## src/rtl/demux_pkg.sv

```systemverilog
// demux_pkg: shared types, route constants and sizing helper for the 1:2 stream demux.
package demux_pkg;
  typedef enum logic {IDLE, LOCK} state_t;
  localparam logic OUT0 = 1'b0;
  localparam logic OUT1 = 1'b1;
  function automatic int ptr_w(input int depth);
    return $clog2(depth);
  endfunction
endpackage

```

## src/rtl/demux_out_fifo.sv

```systemverilog
// demux_out_fifo: per-output FIFO; full blocks push even when a pop happens the same cycle.
module demux_out_fifo
  import demux_pkg::*;
#(
  parameter int W     = 3,
  parameter int DEPTH = 2
) (
  input  logic         clk,
  input  logic         rst_n,
  input  logic         push,
  input  logic [W-1:0] push_data,
  output logic         full,
  input  logic         pop,
  output logic         empty,
  output logic [W-1:0] head_data
);
  localparam int PW = ptr_w(DEPTH);
  logic [W-1:0] mem_q [DEPTH];
  logic [PW-1:0] wr_q, wr_d, rd_q, rd_d;
  logic [PW:0] cnt_q, cnt_d;
  logic push_ok, pop_ok;
  assign full      = cnt_q == (PW+1)'(DEPTH);
  assign empty     = cnt_q == '0;
  assign push_ok   = push && !full;
  assign pop_ok    = pop && !empty;
  assign head_data = mem_q[rd_q];
  always_comb begin
    wr_d  = push_ok ? wr_q + 1'b1 : wr_q;
    rd_d  = pop_ok ? rd_q + 1'b1 : rd_q;
    cnt_d = (push_ok && !pop_ok) ? cnt_q + 1'b1 :
            (pop_ok && !push_ok) ? cnt_q - 1'b1 : cnt_q;
  end
  always_ff @(posedge clk or negedge rst_n) begin
    if (!rst_n) begin
      wr_q  <= '0;
      rd_q  <= '0;
      cnt_q <= '0;
      for (int i = 0; i < DEPTH; i++) mem_q[i] <= '0;
    end else begin
      wr_q  <= wr_d;
      rd_q  <= rd_d;
      cnt_q <= cnt_d;
      if (push_ok) mem_q[wr_q] <= push_data;
    end
  end
endmodule

```

## src/rtl/demux_1to2.sv

```systemverilog
// demux_1to2: packet-atomic 1:2 stream demux; select latched on first beat, held to last.
module demux_1to2
  import demux_pkg::*;
#(
  parameter int WIDTH = 2,
  parameter int DEPTH = 2,
  parameter int CNT_W = 8
) (
  input  logic             clk,
  input  logic             rst_n,
  input  logic             in_valid,
  output logic             in_ready,
  input  logic [WIDTH-1:0] in_data,
  input  logic             in_sel,
  input  logic             in_last,
  output logic             out0_valid,
  input  logic             out0_ready,
  output logic [WIDTH-1:0] out0_data,
  output logic             out0_last,
  output logic             out1_valid,
  input  logic             out1_ready,
  output logic [WIDTH-1:0] out1_data,
  output logic             out1_last,
  output logic             busy,
  output logic [CNT_W-1:0] pkt_cnt0,
  output logic [CNT_W-1:0] pkt_cnt1
);
  state_t state_q, state_d;
  logic lock_sel_q, lock_sel_d;
  logic [CNT_W-1:0] cnt0_q, cnt0_d, cnt1_q, cnt1_d;
  logic route, accept, full0, full1, empty0, empty1;
  logic [WIDTH:0] head0, head1;
  assign route    = (state_q == LOCK) ? lock_sel_q : in_sel;
  assign in_ready = (route == OUT1) ? !full1 : !full0;
  assign accept   = in_valid && in_ready;
  always_comb begin
    state_d    = accept ? (in_last ? IDLE : LOCK) : state_q;
    lock_sel_d = (accept && !in_last && state_q == IDLE) ? in_sel : lock_sel_q;
    cnt0_d     = (accept && in_last && route == OUT0) ? cnt0_q + 1'b1 : cnt0_q;
    cnt1_d     = (accept && in_last && route == OUT1) ? cnt1_q + 1'b1 : cnt1_q;
  end
  always_ff @(posedge clk or negedge rst_n) begin
    if (!rst_n) begin
      state_q    <= IDLE;
      lock_sel_q <= OUT0;
      cnt0_q     <= '0;
      cnt1_q     <= '0;
    end else begin
      state_q    <= state_d;
      lock_sel_q <= lock_sel_d;
      cnt0_q     <= cnt0_d;
      cnt1_q     <= cnt1_d;
    end
  end
  demux_out_fifo #(.W(WIDTH + 1), .DEPTH(DEPTH)) u_fifo0 (
    .clk(clk), .rst_n(rst_n),
    .push(accept && route == OUT0), .push_data({in_data, in_last}), .full(full0),
    .pop(out0_ready), .empty(empty0), .head_data(head0)
  );
  demux_out_fifo #(.W(WIDTH + 1), .DEPTH(DEPTH)) u_fifo1 (
    .clk(clk), .rst_n(rst_n),
    .push(accept && route == OUT1), .push_data({in_data, in_last}), .full(full1),
    .pop(out1_ready), .empty(empty1), .head_data(head1)
  );
  assign out0_valid = !empty0;
  assign out1_valid = !empty1;
  assign {out0_data, out0_last} = head0;
  assign {out1_data, out1_last} = head1;
  assign busy     = state_q == LOCK;
  assign pkt_cnt0 = cnt0_q;
  assign pkt_cnt1 = cnt1_q;
endmodule

```

## config.mk

```make
export PLATFORM = asap7
export DESIGN_NAME = demux_1to2
export DESIGN_NICKNAME = d
export VERILOG_FILES = /design/src/rtl/demux_pkg.sv /design/src/rtl/demux_out_fifo.sv /design/src/rtl/demux_1to2.sv
export SDC_FILE = /design/constraint.sdc
export NUM_CORES = 1
export LEC_CHECK = 0
export BUFFER_PORTS_ARGS = -buffer_cell BUFx2_ASAP7_75t_R
export CAP_MARGIN = 20
export CELL_PAD_IN_SITES_DETAIL_PLACEMENT = 1
export CELL_PAD_IN_SITES_GLOBAL_PLACEMENT = 1
export CORE_MARGIN = 2.5
export CORE_UTILIZATION = 46
export CORNER = BC
export DETAILED_ROUTE_END_ITERATION = 10
export PLACE_DENSITY_LB_ADDON = 0.05
export SYNTH_ARGS = -nofsm -noshare
export SYNTH_HDL_FRONTEND = slang
export SYNTH_HIERARCHICAL = 1
export SYNTH_MINIMUM_KEEP_SIZE = 0
export SYNTH_SLANG_ARGS = --single-unit
```

## constraint.sdc

```tcl
# times in ps, capacitances in fF
create_clock -name clk -period 270 [get_ports clk]
set_input_delay 27 -clock clk [delete_from_list [all_inputs] [get_ports clk]]
set_output_delay 27 -clock clk [all_outputs]
set_load 0.5 [all_outputs]
```

==> results.md, run 1 <==
* Status: completed
* CTS H-tree lvls at 2
* CTS resizes at 0
* FMAX at between 4 and 5 GHz
* Worst Path Required at roughly 240 ps
* Crit path capture type: output pin
* Worst EP arrival at 198 ps
* Max VDD drop at about 5500 µV
* Clk slew on worst S/H paths at roughly 28 ps
* Seq. cell area at 14.4 µm²
* RSZ-0062 raised after global routing: no
* Nets at 288
* Core Util, Final at 0.570
* Power, Total at 1.20 mW
* Setup Crit Path Kind: flip-flop to output pin
* Worst skew pair latency at between 30 and 40 ps
* Layout area overhead at 18.2%
* Leakage at roughly 18 nW
* Detailed Place HPWL at ~420 µm
* Root Buffer: BUFx2
* Post-Route WL at around 550 µm
* Register area share after synthesis at 0.471
* CTS hold repair buffers at 0
* Slew headroom at 0.603
* Slowest cell on crit path: DFFASRHQNx1
* Routed len/inst at between 1.5 and 2 µm
* PD cells at 33100 nW/µm²
* Final hold vios at 0
* First-pass GRT wire length at approximately 910 µm
* Final setup vio count at 0
* TritonCTS buffer count at 5
* Min-Delay Path Class: primary input to asynchronous set/reset pin
* Pins over their slew limit at 0
* Simple-gate share of the synthesized area at 0.206
* Post-CTS Setup Inserts at 0
* Core ar. at between 60 and 70 µm²
* Vias in the first global route at between 1500 and 2000
* Antenna fix cells at 0
* Flops & latches, synth at 38
* Commonest non-fill, non-tap cell in the layout: BUFx2
* Combinational family with the most area after synthesis: simple AND/OR/NAND/NOR gates
* DIE WIDTH at between 10 and 15 µm
* Mean area per synthesized cell at ~0.14 µm²
* Die Y at roughly 13 µm
* Die area at between 150 and 200 µm²
* Initial Util at 0.482
* Clk buf depth at 2
* Commonest cells after routing, fill and taps aside: BUFx2, DFFASRHQNx1, TIEHIx1, INVx1, NOR2x1
* Gpl congestion at approximately 0.53
* Layout cell share with drive strength beyond 1 at 0.375
* Setup TNS at 0 ps
* Fill cells at between 400 and 500
* DRC Markers at 0
* Max incr delay on CP at 61 ps
* Fin crit share at 0.835
* Vias at about 1900
* Global-route usage over all layers at 0.0391
* Drt first pass iters at 3
* Finished Layout Cells at 338
* Drt via density at around 5.7
* Final clock skew at 3.09 ps
* Count of input and output buffers at 34
* Pin count of the biggest net entering global routing at 39
* CP delay by family, top: simple AND/OR/NAND/NOR gates
* Compound-Gate Fraction of Synth Area at 0.121
* XOR/XNOR share of the synthesized area at 0.102
* Post-Place Cell Area at 35.3 µm²
* Fin crit period at 225 ps
* Antenna viol nets, final at 0
* Worst-margin pin slew at between 100 and 150 ps
* CTS tree: built
* Post-Syn Instances at between 200 and 250
* GRT overflow at 0
* CP Max Fanout at 7
* Sink Count at 38
* Adder-cell share of the synthesized area at 0
* DP Cell Count at 330
* IO Pins at 35
* Buf+Inv Stages, Crit Path at 3
* CP startpoint kind: flip-flop
* Finished Cell Area at 36.2 µm²
* Synth Warn # at 34
* Initial DRC Count at about 50
* Total of max-cap violations at 0
* Footprint of the multi-input gates at between 10 and 15 µm²
* Num rows at 29
* Cell Area, Synth at roughly 31 µm²
* Netlist cell types at 31
* Crit-path cells: INVx2 > AND2x4 > INVx1 > OR3x4 > AND2x2 > BUFx2
## cells by family after synthesis
family                 count (synthesis)
AO/OA/AOI/OAI                         36
buffers and inverters                 50
AND/OR/NAND/NOR                       66
flip-flops                            38
other                                  3
XOR/XNOR                              19
## path summary, 6_finish.rpt
| kind | from | to | slack (ps) | cells past startpoint |
|---|---|---|---|---|
| max in group asynchronous | rst_n | u_fifo0/wr_q$_DFFE_PN0P_ | 235 | 1 |
| min in group clk | in_data[0] | u_fifo0/mem_q[4]$_DFFE_PN0P_ | 5 | 2 |
| worst max-delay path | u_fifo0/cnt_q[1]$_DFFE_PN0P_ | in_ready | 45 | 6 |
| worst min register to register | pkt_cnt0[7]$_DFFE_PN0P_ | pkt_cnt0[7]$_DFFE_PN0P_ | 42 | 2 |
| worst max register to register | u_fifo1/cnt_q[1]$_DFFE_PN0P_ | u_fifo1/mem_q[1]$_DFFE_PN0P_ | 46 | 7 |
| worst min-delay path | rst_n | pkt_cnt1[3]$_DFFE_PN0P_ | 2 | 1 |
## synth_stat cells (all sizes together)
| master | instances | area (µm²) |
|---|---|---|
| XNOR2 | 17 | 2.80 |
| DFFASRHQN | 38 | 14.4 |
| OA21 | 9 | 0.919 |
| OR2 | 7 | 0.612 |
| XOR2 | 2 | 0.321 |
| NOR2 | 14 | 1.22 |
| OA211 | 5 | 0.583 |
| OR3 | 7 | 0.671 |
| AND2 | 9 | 0.962 |
| NAND2 | 10 | 0.875 |
| AO21 | 19 | 1.84 |
| BUF | 9 | 1.04 |
| AO32 | 2 | 0.233 |
| OAI21 | 1 | 0.117 |
| INV | 41 | 1.91 |
| AND4 | 4 | 0.408 |
| AND3 | 6 | 0.525 |
| OR5 | 3 | 0.350 |
| AND5 | 3 | 0.350 |
| OR4 | 3 | 0.321 |
| TIEHI | 3 | 0.131 |
## worst register-to-register path, stage delays in order, from the launching register on
cell and delay [ps]:
DFFASRHQNx1 61, INVx2 14, AND2x4 15, INVx1 9
OA211x2 44, OA211x2 46, NOR2x1 10, AO21x2 13
## sequential cells by signal, indices dropped and copies added, names as in the netlist
signal and count:
u_fifo1/wr_q 1, u_fifo0/cnt_q 2, busy 1, u_fifo0/rd_q 1
u_fifo1/mem_q 6, u_fifo0/wr_q 1, u_fifo1/cnt_q 2, pkt_cnt0 8
lock_sel_q 1, pkt_cnt1 8, u_fifo1/rd_q 1, u_fifo0/mem_q 6
## power by group
part	total [mW]	internal [mW]	leakage, nW	switching, mW
combinational	0.571	0.349	13.0	0.222
sequential	0.476	0.358	4.44	0.118
clock	0.150	0.0772	0.723	0.0731
total	1.20	0.784	18.2	0.412
## routing by layer
metal / GRT usage / vias to the layer above / wire length [µm]
M7: 0 / - / 0
M6: 0 / 0 / 0
M5: 0.0156 / 0 / 25
M4: 0.0167 / 30 / 43
M3: 0.0766 / 78 / 266
M2: 0.0813 / 1061 / 212
M1: - / 761 / -
## layout make-up
cell class | count | area share
repair buffers | 34 | 0.0685
clock buffers | 7 | 0.0230
well taps | 58 | 0.0468
flip-flops and latches | 38 | 0.398
tie cells | 38 | 0.0460
inverters | 41 | 0.0528
clock inverters | 1 | 0.00202
multi-input cells | 121 | 0.362
## through the flow
| stage | setup WS, ps | hold WS (ps) |
|---|---|---|
| after floorplan | 50.1 | 10.1 |
| after global routing | 35.5 | 2.67 |
| after CTS | 42.4 | 3.88 |
| final | 44.6 | 2.00 |
| after detailed placement | 52.3 | 42.3 |
| after global placement | 54.7 | 41.8 |
(Power assumes the default switching activity.)
==> inputs of run 2 (changes only) <==
Settings changed: CORE_UTILIZATION 46 to 42.
Clock period 270 ps to 180 ps, I/O delays scaled along.
==> results.md, run 2 (synthesis gave the netlist of run 1 again) <==
* Clk pwr share at 0.080 (-0.046)
* Fill cells at 526 (+11%)
* Fin crit share at 1.08
* Sequential power share at 0.361 (-0.037)
* Max VDD drop at 7270 µV (+32%)
* Busiest grt layer: M2
* Commonest cells after routing, fill and taps aside: BUFx2, DFFASRHQNx1, TIEHIx1, INVx1, BUFx3
* GR Util M4 at 0.0271 (+0.0105)
* GRT overflow at 0 (unchanged)
* M3 usage at 0.0775 (+0.000951)
* Vias in the first global route at 2002 (+11%)
* Sw power at 647 µW (+57%)
* Setup TNS at -115 ps (-115 ps)
* Worst-margin pin slew at 127 ps (-0.219 ps)
* DIE WIDTH at 13.5 µm (+2.9%)
* Gpl congestion at 0.508 (-4.7%)
* Drt via density at 5.52 (-3.4%)
* FMAX at ~5.2 GHz
* Global-route usage over all layers at 0.0407 (+0.00159)
* Setup Crit Path Kind: flip-flop to output pin
* Final setup vio count at 25 (+25)
* Net Sw Frac at 0.345 (about the same)
* Fin crit period at approximately 190 ps
* First-pass GRT wire length at 967 µm (+6.9%)
* Nets at 316 (+9.7%)
* Leakage at 21.0 nW (+15%)
* Pint at 1.23 mW (+57%)
* Min-Delay Path Class: primary input to asynchronous set/reset pin
* Core Util, Final at 0.566 (-0.00366)
* Core ar. at 68.7 µm² (+8.3%)
* Post-Route WL at 595 µm (+8.6%)
* Antenna fix cells at 0 (unchanged)
* CP startpoint kind: flip-flop
* CTS tree: built
* Commonest non-fill, non-tap cell in the layout: BUFx2
* RSZ-0062 raised after global routing: yes
* Num rows at 30 (+3.4%)
* Footprint of the multi-input gates at 13.4 µm² (+2.4%)
* Total of max-cap violations at 0 (unchanged)
* Root Buffer: BUFx2
* Initial DRC Count at 23 (-55%)
* Worst skew pair latency at 39 ps (about the same)
* Routed len/inst at 1.62 µm (about the same)
* M2 Track Usage GR at 0.0848 (+0.00354)
* Failing checks: hold timing, setup timing
* Slew headroom at 0.604 (+0.000685)
* TritonCTS buffer count at 5 (unchanged)
* Detailed Place HPWL at 454 µm (+7.2%)
* Vias at 2025 (+4.9%)
* Drt first pass iters at 2 (-1)
* Final worst slack at -13.8 ps (-58.4 ps)
* Seq. cell area at 14.4 µm² (unchanged)
* Die area at 183 µm² (+5.9%)
* Initial Util at 0.445 (-0.0369)
* Logic pwr share at 0.558 (+0.081)
* Antenna viol nets, final at 0 (unchanged)
* Pins over their slew limit at 0 (unchanged)
* Clk slew on worst S/H paths at 25 ps (-2 ps)
* Finished Cell Area at 38.9 µm² (+7.6%)
* Worst EP arrival at 176 ps (-23 ps)
* Layout area overhead at 27.2%
* DRC Markers at 0 (unchanged)
* Count of input and output buffers at 34 (unchanged)
* Clk buf depth at 2 (unchanged)
* Final clock skew at 3.82 ps (+0.727 ps)
* Sink Count at 38 (unchanged)
* Worst Path Required at 162 ps (-81 ps)
* Pin count of the biggest net entering global routing at 39 (unchanged)
* Status: finished, violations left
* WHS at -1.82 ps (-3.83 ps)
* Die Y at 13.5 µm (+2.9%)
* Layout cell share with drive strength beyond 1 at 0.450 (+0.0745)
* Post-Place Cell Area at 37.0 µm² (+5.1%)
* IO Pins at 35 (unchanged)
* CP Max Fanout at 2 (-5)
* Final hold vios at 5 (+5)
* PD cells at 48300 nW/µm² (+46%)
* CTS H-tree lvls at 2 (unchanged)
* Crit path capture type: output pin
## run 2: cell types whose count changed in the layout (fill, tap and decap cells not counted), moves of 2 or more
cell / delta
INVx1: -2
BUFx6f: +5
BUFx12: -2
BUFx3: +21
BUFx2: +4
## run 2: final timing paths
path | to | depth (start not counted) | startpoint | slack [ps]
min in group clk | u_fifo1/cnt_q[1]$_DFFE_PN0P_ | 3 | out1_ready | 2
min | pkt_cnt0[4]$_DFFE_PN0P_ | 1 | rst_n | -2
min reg2reg | pkt_cnt0[7]$_DFFE_PN0P_ | 2 | pkt_cnt0[7]$_DFFE_PN0P_ | 43
max reg2reg | pkt_cnt0[7]$_DFFE_PN0P_ | 6 | u_fifo0/cnt_q[1]$_DFFE_PN0P_ | -9
max in group asynchronous | u_fifo0/mem_q[2]$_DFFE_PN0P_ | 1 | rst_n | 154
max | in_ready | 6 | u_fifo0/cnt_q[1]$_DFFE_PN0P_ | -14
## run 2: through the flow
step | power [mW] | cells | setup slack [ps]
floorplan | 1.43 | 247 | -24.0
global placement | 1.68 | 350 | -4.17
detailed placement | 1.69 | 350 | -6.11
CTS | 1.88 | 364 | -14.8
global route | 1.97 | 367 | -21.7
finish | 1.88 | 367 | -13.8
## run 2: final cells by class
class | instances | share of cell area
clock buffer | 7 | 0.0131
multi-input combinational | 121 | 0.345
timing repair buffer | 62 | 0.133
inverter | 41 | 0.0502
sequential | 38 | 0.370
tap | 60 | 0.0450
tie | 38 | 0.0427
## run 2: power groups by stage
stage	Clock (mW)	Combinational [mW]	Sequential [mW]
after floorplan	0	0.746	0.685
after global placement	0	0.993	0.689
after detailed placement	0	1.00	0.690
after CTS	0.155	1.05	0.681
after global routing	0.164	1.11	0.692
final	0.151	1.05	0.679
## run 2: worst max-delay path, cell delays in order (launching register included)
cell and delay [ps]:
DFFASRHQNx1 49, INVx2 10, AND2x4 16, INVx3 5, OR3x4 31, AND2x4 15, BUFx6f 11
## run 2: repair_timing
item,4_1_cts,5_1_grt
hold buffers,2,1
resized for setup,7,2
endpoints found under the hold margin,8,1
setup buffers,4,2
cloned,1,0
pin swaps,16,8
setup endpoints to repair,24,33
## run 2: layer usage
layer  wire length, µm  share of wire
M6                   0              0
M2                 239           0.40
M5                  16          0.027
M3                 275           0.46
M7                   0              0
M4                  63           0.11
==> inputs of run 3 (changes only) <==
Settings changed: CORE_UTILIZATION 42 to 50, GPL_TIMING_DRIVEN from default to 0, MAX_ROUTING_LAYER from default to M5.
Clock period 180 ps to 230 ps, I/O delays scaled along.
==> results.md, run 3 (synthesis gave the netlist of run 1 again) <==
* Buf+Inv Stages, Crit Path at 3 (unchanged)
* Die Y at 12.8 µm (-5.3%)
* Vias in the first global route at 2005 (+0.15%)
* DIE WIDTH at 12.8 µm (-5.3%)
* Pins over their slew limit at 0 (unchanged)
* Commonest cells after routing, fill and taps aside: BUFx2, DFFASRHQNx1, TIEHIx1, INVx1, NOR2x1
* CTS resizes at 0 (-7)
* IO Pins at 35 (unchanged)
* Status: completed
* Final worst slack at 6.49 ps (+20.3 ps)
* Total of max-cap violations at 0 (unchanged)
* Die area at 164 µm² (-10%)
* CP Max Fanout at 17 (+15)
* Fin crit period at 224 ps
* Crit-path cells: INVx2 > AND2x4 > INVx1 > OA211x2 > OA211x2 > BUFx6f > NOR2x1 > AO21x2
* WHS at 1.03 ps (+2.86 ps)
* DP Cell Count at 337 (-3.7%)
* GRT overflow at 0 (unchanged)
* Setup Crit Path Kind: flip-flop to flip-flop
* RSZ-0062 raised after global routing: no
* Clk slew on worst S/H paths at 28 ps (+3 ps)
* CTS H-tree lvls at 2 (unchanged)
* CP startpoint kind: flip-flop
* CP delay by family, top: compound AO/OA/AOI/OAI gates
* Crit-path most repeated cell: OA211x2
* Clk buf depth at 2 (unchanged)
* Initial DRC Count at 44 (+91%)
* Root Buffer: BUFx2
* Post-Place Cell Area at 36.2 µm² (-2.2%)
* CTS tree: built
* Max incr delay on CP at 51 ps (+2 ps)
* Finished Cell Area at 37.3 µm² (-4.2%)
* Worst skew pair latency at 39 ps (about the same)
* Leakage at 19.5 nW (-7.3%)
* Initial Util at 0.520 (+0.0749)
* Drt via density at 5.75 (+4.3%)
* Routed len/inst at 1.71 µm (+5.3%)
* TritonCTS buffer count at 5 (unchanged)
* Vias at 2008 (-0.84%)
* R2R Setup Slk at 6 ps (+15 ps)
* Core Util, Final at 0.634 (+0.0672)
* Pin count of the biggest net entering global routing at 39 (unchanged)
* Count of input and output buffers at 34 (unchanged)
* Post-Route WL at 596 µm (+0.17%)
* Layout cell share with drive strength beyond 1 at 0.403 (-0.0468)
* Antenna viol nets, final at 0 (unchanged)
* Antenna fix cells at 0 (unchanged)
* Min-Delay Path Class: primary input to asynchronous set/reset pin
* Crit path capture type: flip-flop
* Final setup vio count at 0 (-100%)
* Gpl congestion at 0.555 (+9.3%)
* Global-route usage over all layers at 0.0584 (+0.0177)
* Commonest non-fill, non-tap cell in the layout: BUFx2
* Layout area overhead at 21.8%
* Detailed Place HPWL at 459 µm (+0.99%)
* First-pass GRT wire length at 965 µm (-0.21%)
* FMAX at 4.47 GHz
* Drt first pass iters at 2 (unchanged)
* Worst EP arrival at 249 ps (+73 ps)
* Finished Layout Cells at 349 (-4.9%)
* Worst Path Required at 256 ps (+94 ps)
* Final hold vios at 0 (-5)
* Core ar. at 58.8 µm² (-14%)
* DP Worst Slack at -5.64 ps (+0.476 ps)
* Sink Count at 38 (unchanged)
* DRC Markers at 0 (unchanged)
* Fin crit share at 0.972
* Num rows at 28 (-6.7%)
* Slowest cell on crit path: DFFASRHQNx1
* Final clock skew at 4.09 ps (+0.269 ps)
* Slew headroom at 0.585 (-0.0184)
* PD cells at 38300 nW/µm² (-21%)
* Max VDD drop at 6430 µV (-12%)
* Nets at 301 (-4.7%)
* Worst-margin pin slew at 133 ps (+5.89 ps)
-- run 3: final timing paths --
path                                                    from  cells after the start                           end
max in group asynchronous                              rst_n                      1       pkt_cnt1[3]$_DFFE_PN0P_
worst max register to register  u_fifo1/cnt_q[1]$_DFFE_PN0P_                      8  u_fifo1/mem_q[0]$_DFFE_PN0P_
worst min register to register       pkt_cnt0[7]$_DFFE_PN0P_                      2       pkt_cnt0[7]$_DFFE_PN0P_
min in group clk                                     in_last                      2  u_fifo0/mem_q[3]$_DFFE_PN0P_
worst min-delay path                                   rst_n                      1  u_fifo0/mem_q[5]$_DFFE_PN0P_
worst max-delay path            u_fifo1/cnt_q[1]$_DFFE_PN0P_                      8  u_fifo1/mem_q[0]$_DFFE_PN0P_
-- run 3: per-layer routing --
layer,vias up,global-route usage,wire length [µm]
M1,786,-,-
M6,0,-,0
M3,69,0.0987,318
M2,1124,0.0828,207
M4,29,0.0198,47
M7,-,-,0
M5,0,0.0153,23
-- run 3: repair_timing --
item / CTS / global route
hold endpoints to repair: 3 / 2
setup buffers: 3 / 0
gates cloned: 0 / 0
hold buffers: 1 / 1
setup endpoints to repair: 6 / 6
-- run 3: where the power goes --
part | switching (mW) | total [mW] | internal, mW
Combinational | 0.302 | 0.750 | 0.448
Sequential | 0.117 | 0.537 | 0.420
Clock | 0.0859 | 0.140 | 0.0538
Total | 0.504 | 1.43 | 0.922
-- run 3: metrics by stage --
step,setup TNS [ps],power [mW]
floorplan,0,1.11
finish,0,1.43
CTS,0,1.44
detailed placement,-30.0,1.29
global placement,-22.1,1.28
global route,0,1.49
-- run 3: worst reg2reg max path, stage by stage, from the launching register on --
cell and delay [ps]:
DFFASRHQNx1 51, INVx2 12, AND2x4 15, INVx1 8
OA211x2 44, OA211x2 42, BUFx6f 15, NOR2x1 9
AO21x2 13
-- run 3: final cells by class --
cell class              count  area, µm²
plain buffers               8      0.962
tie cells                  38       1.66
multi-input cells         121       13.1
inverters                  41       1.91
well taps                  56       1.63
repair buffers             39       2.89
flip-flops and latches     38       14.4
clock buffers               6      0.539
clock inverters             2      0.146
fillers                   451       21.5
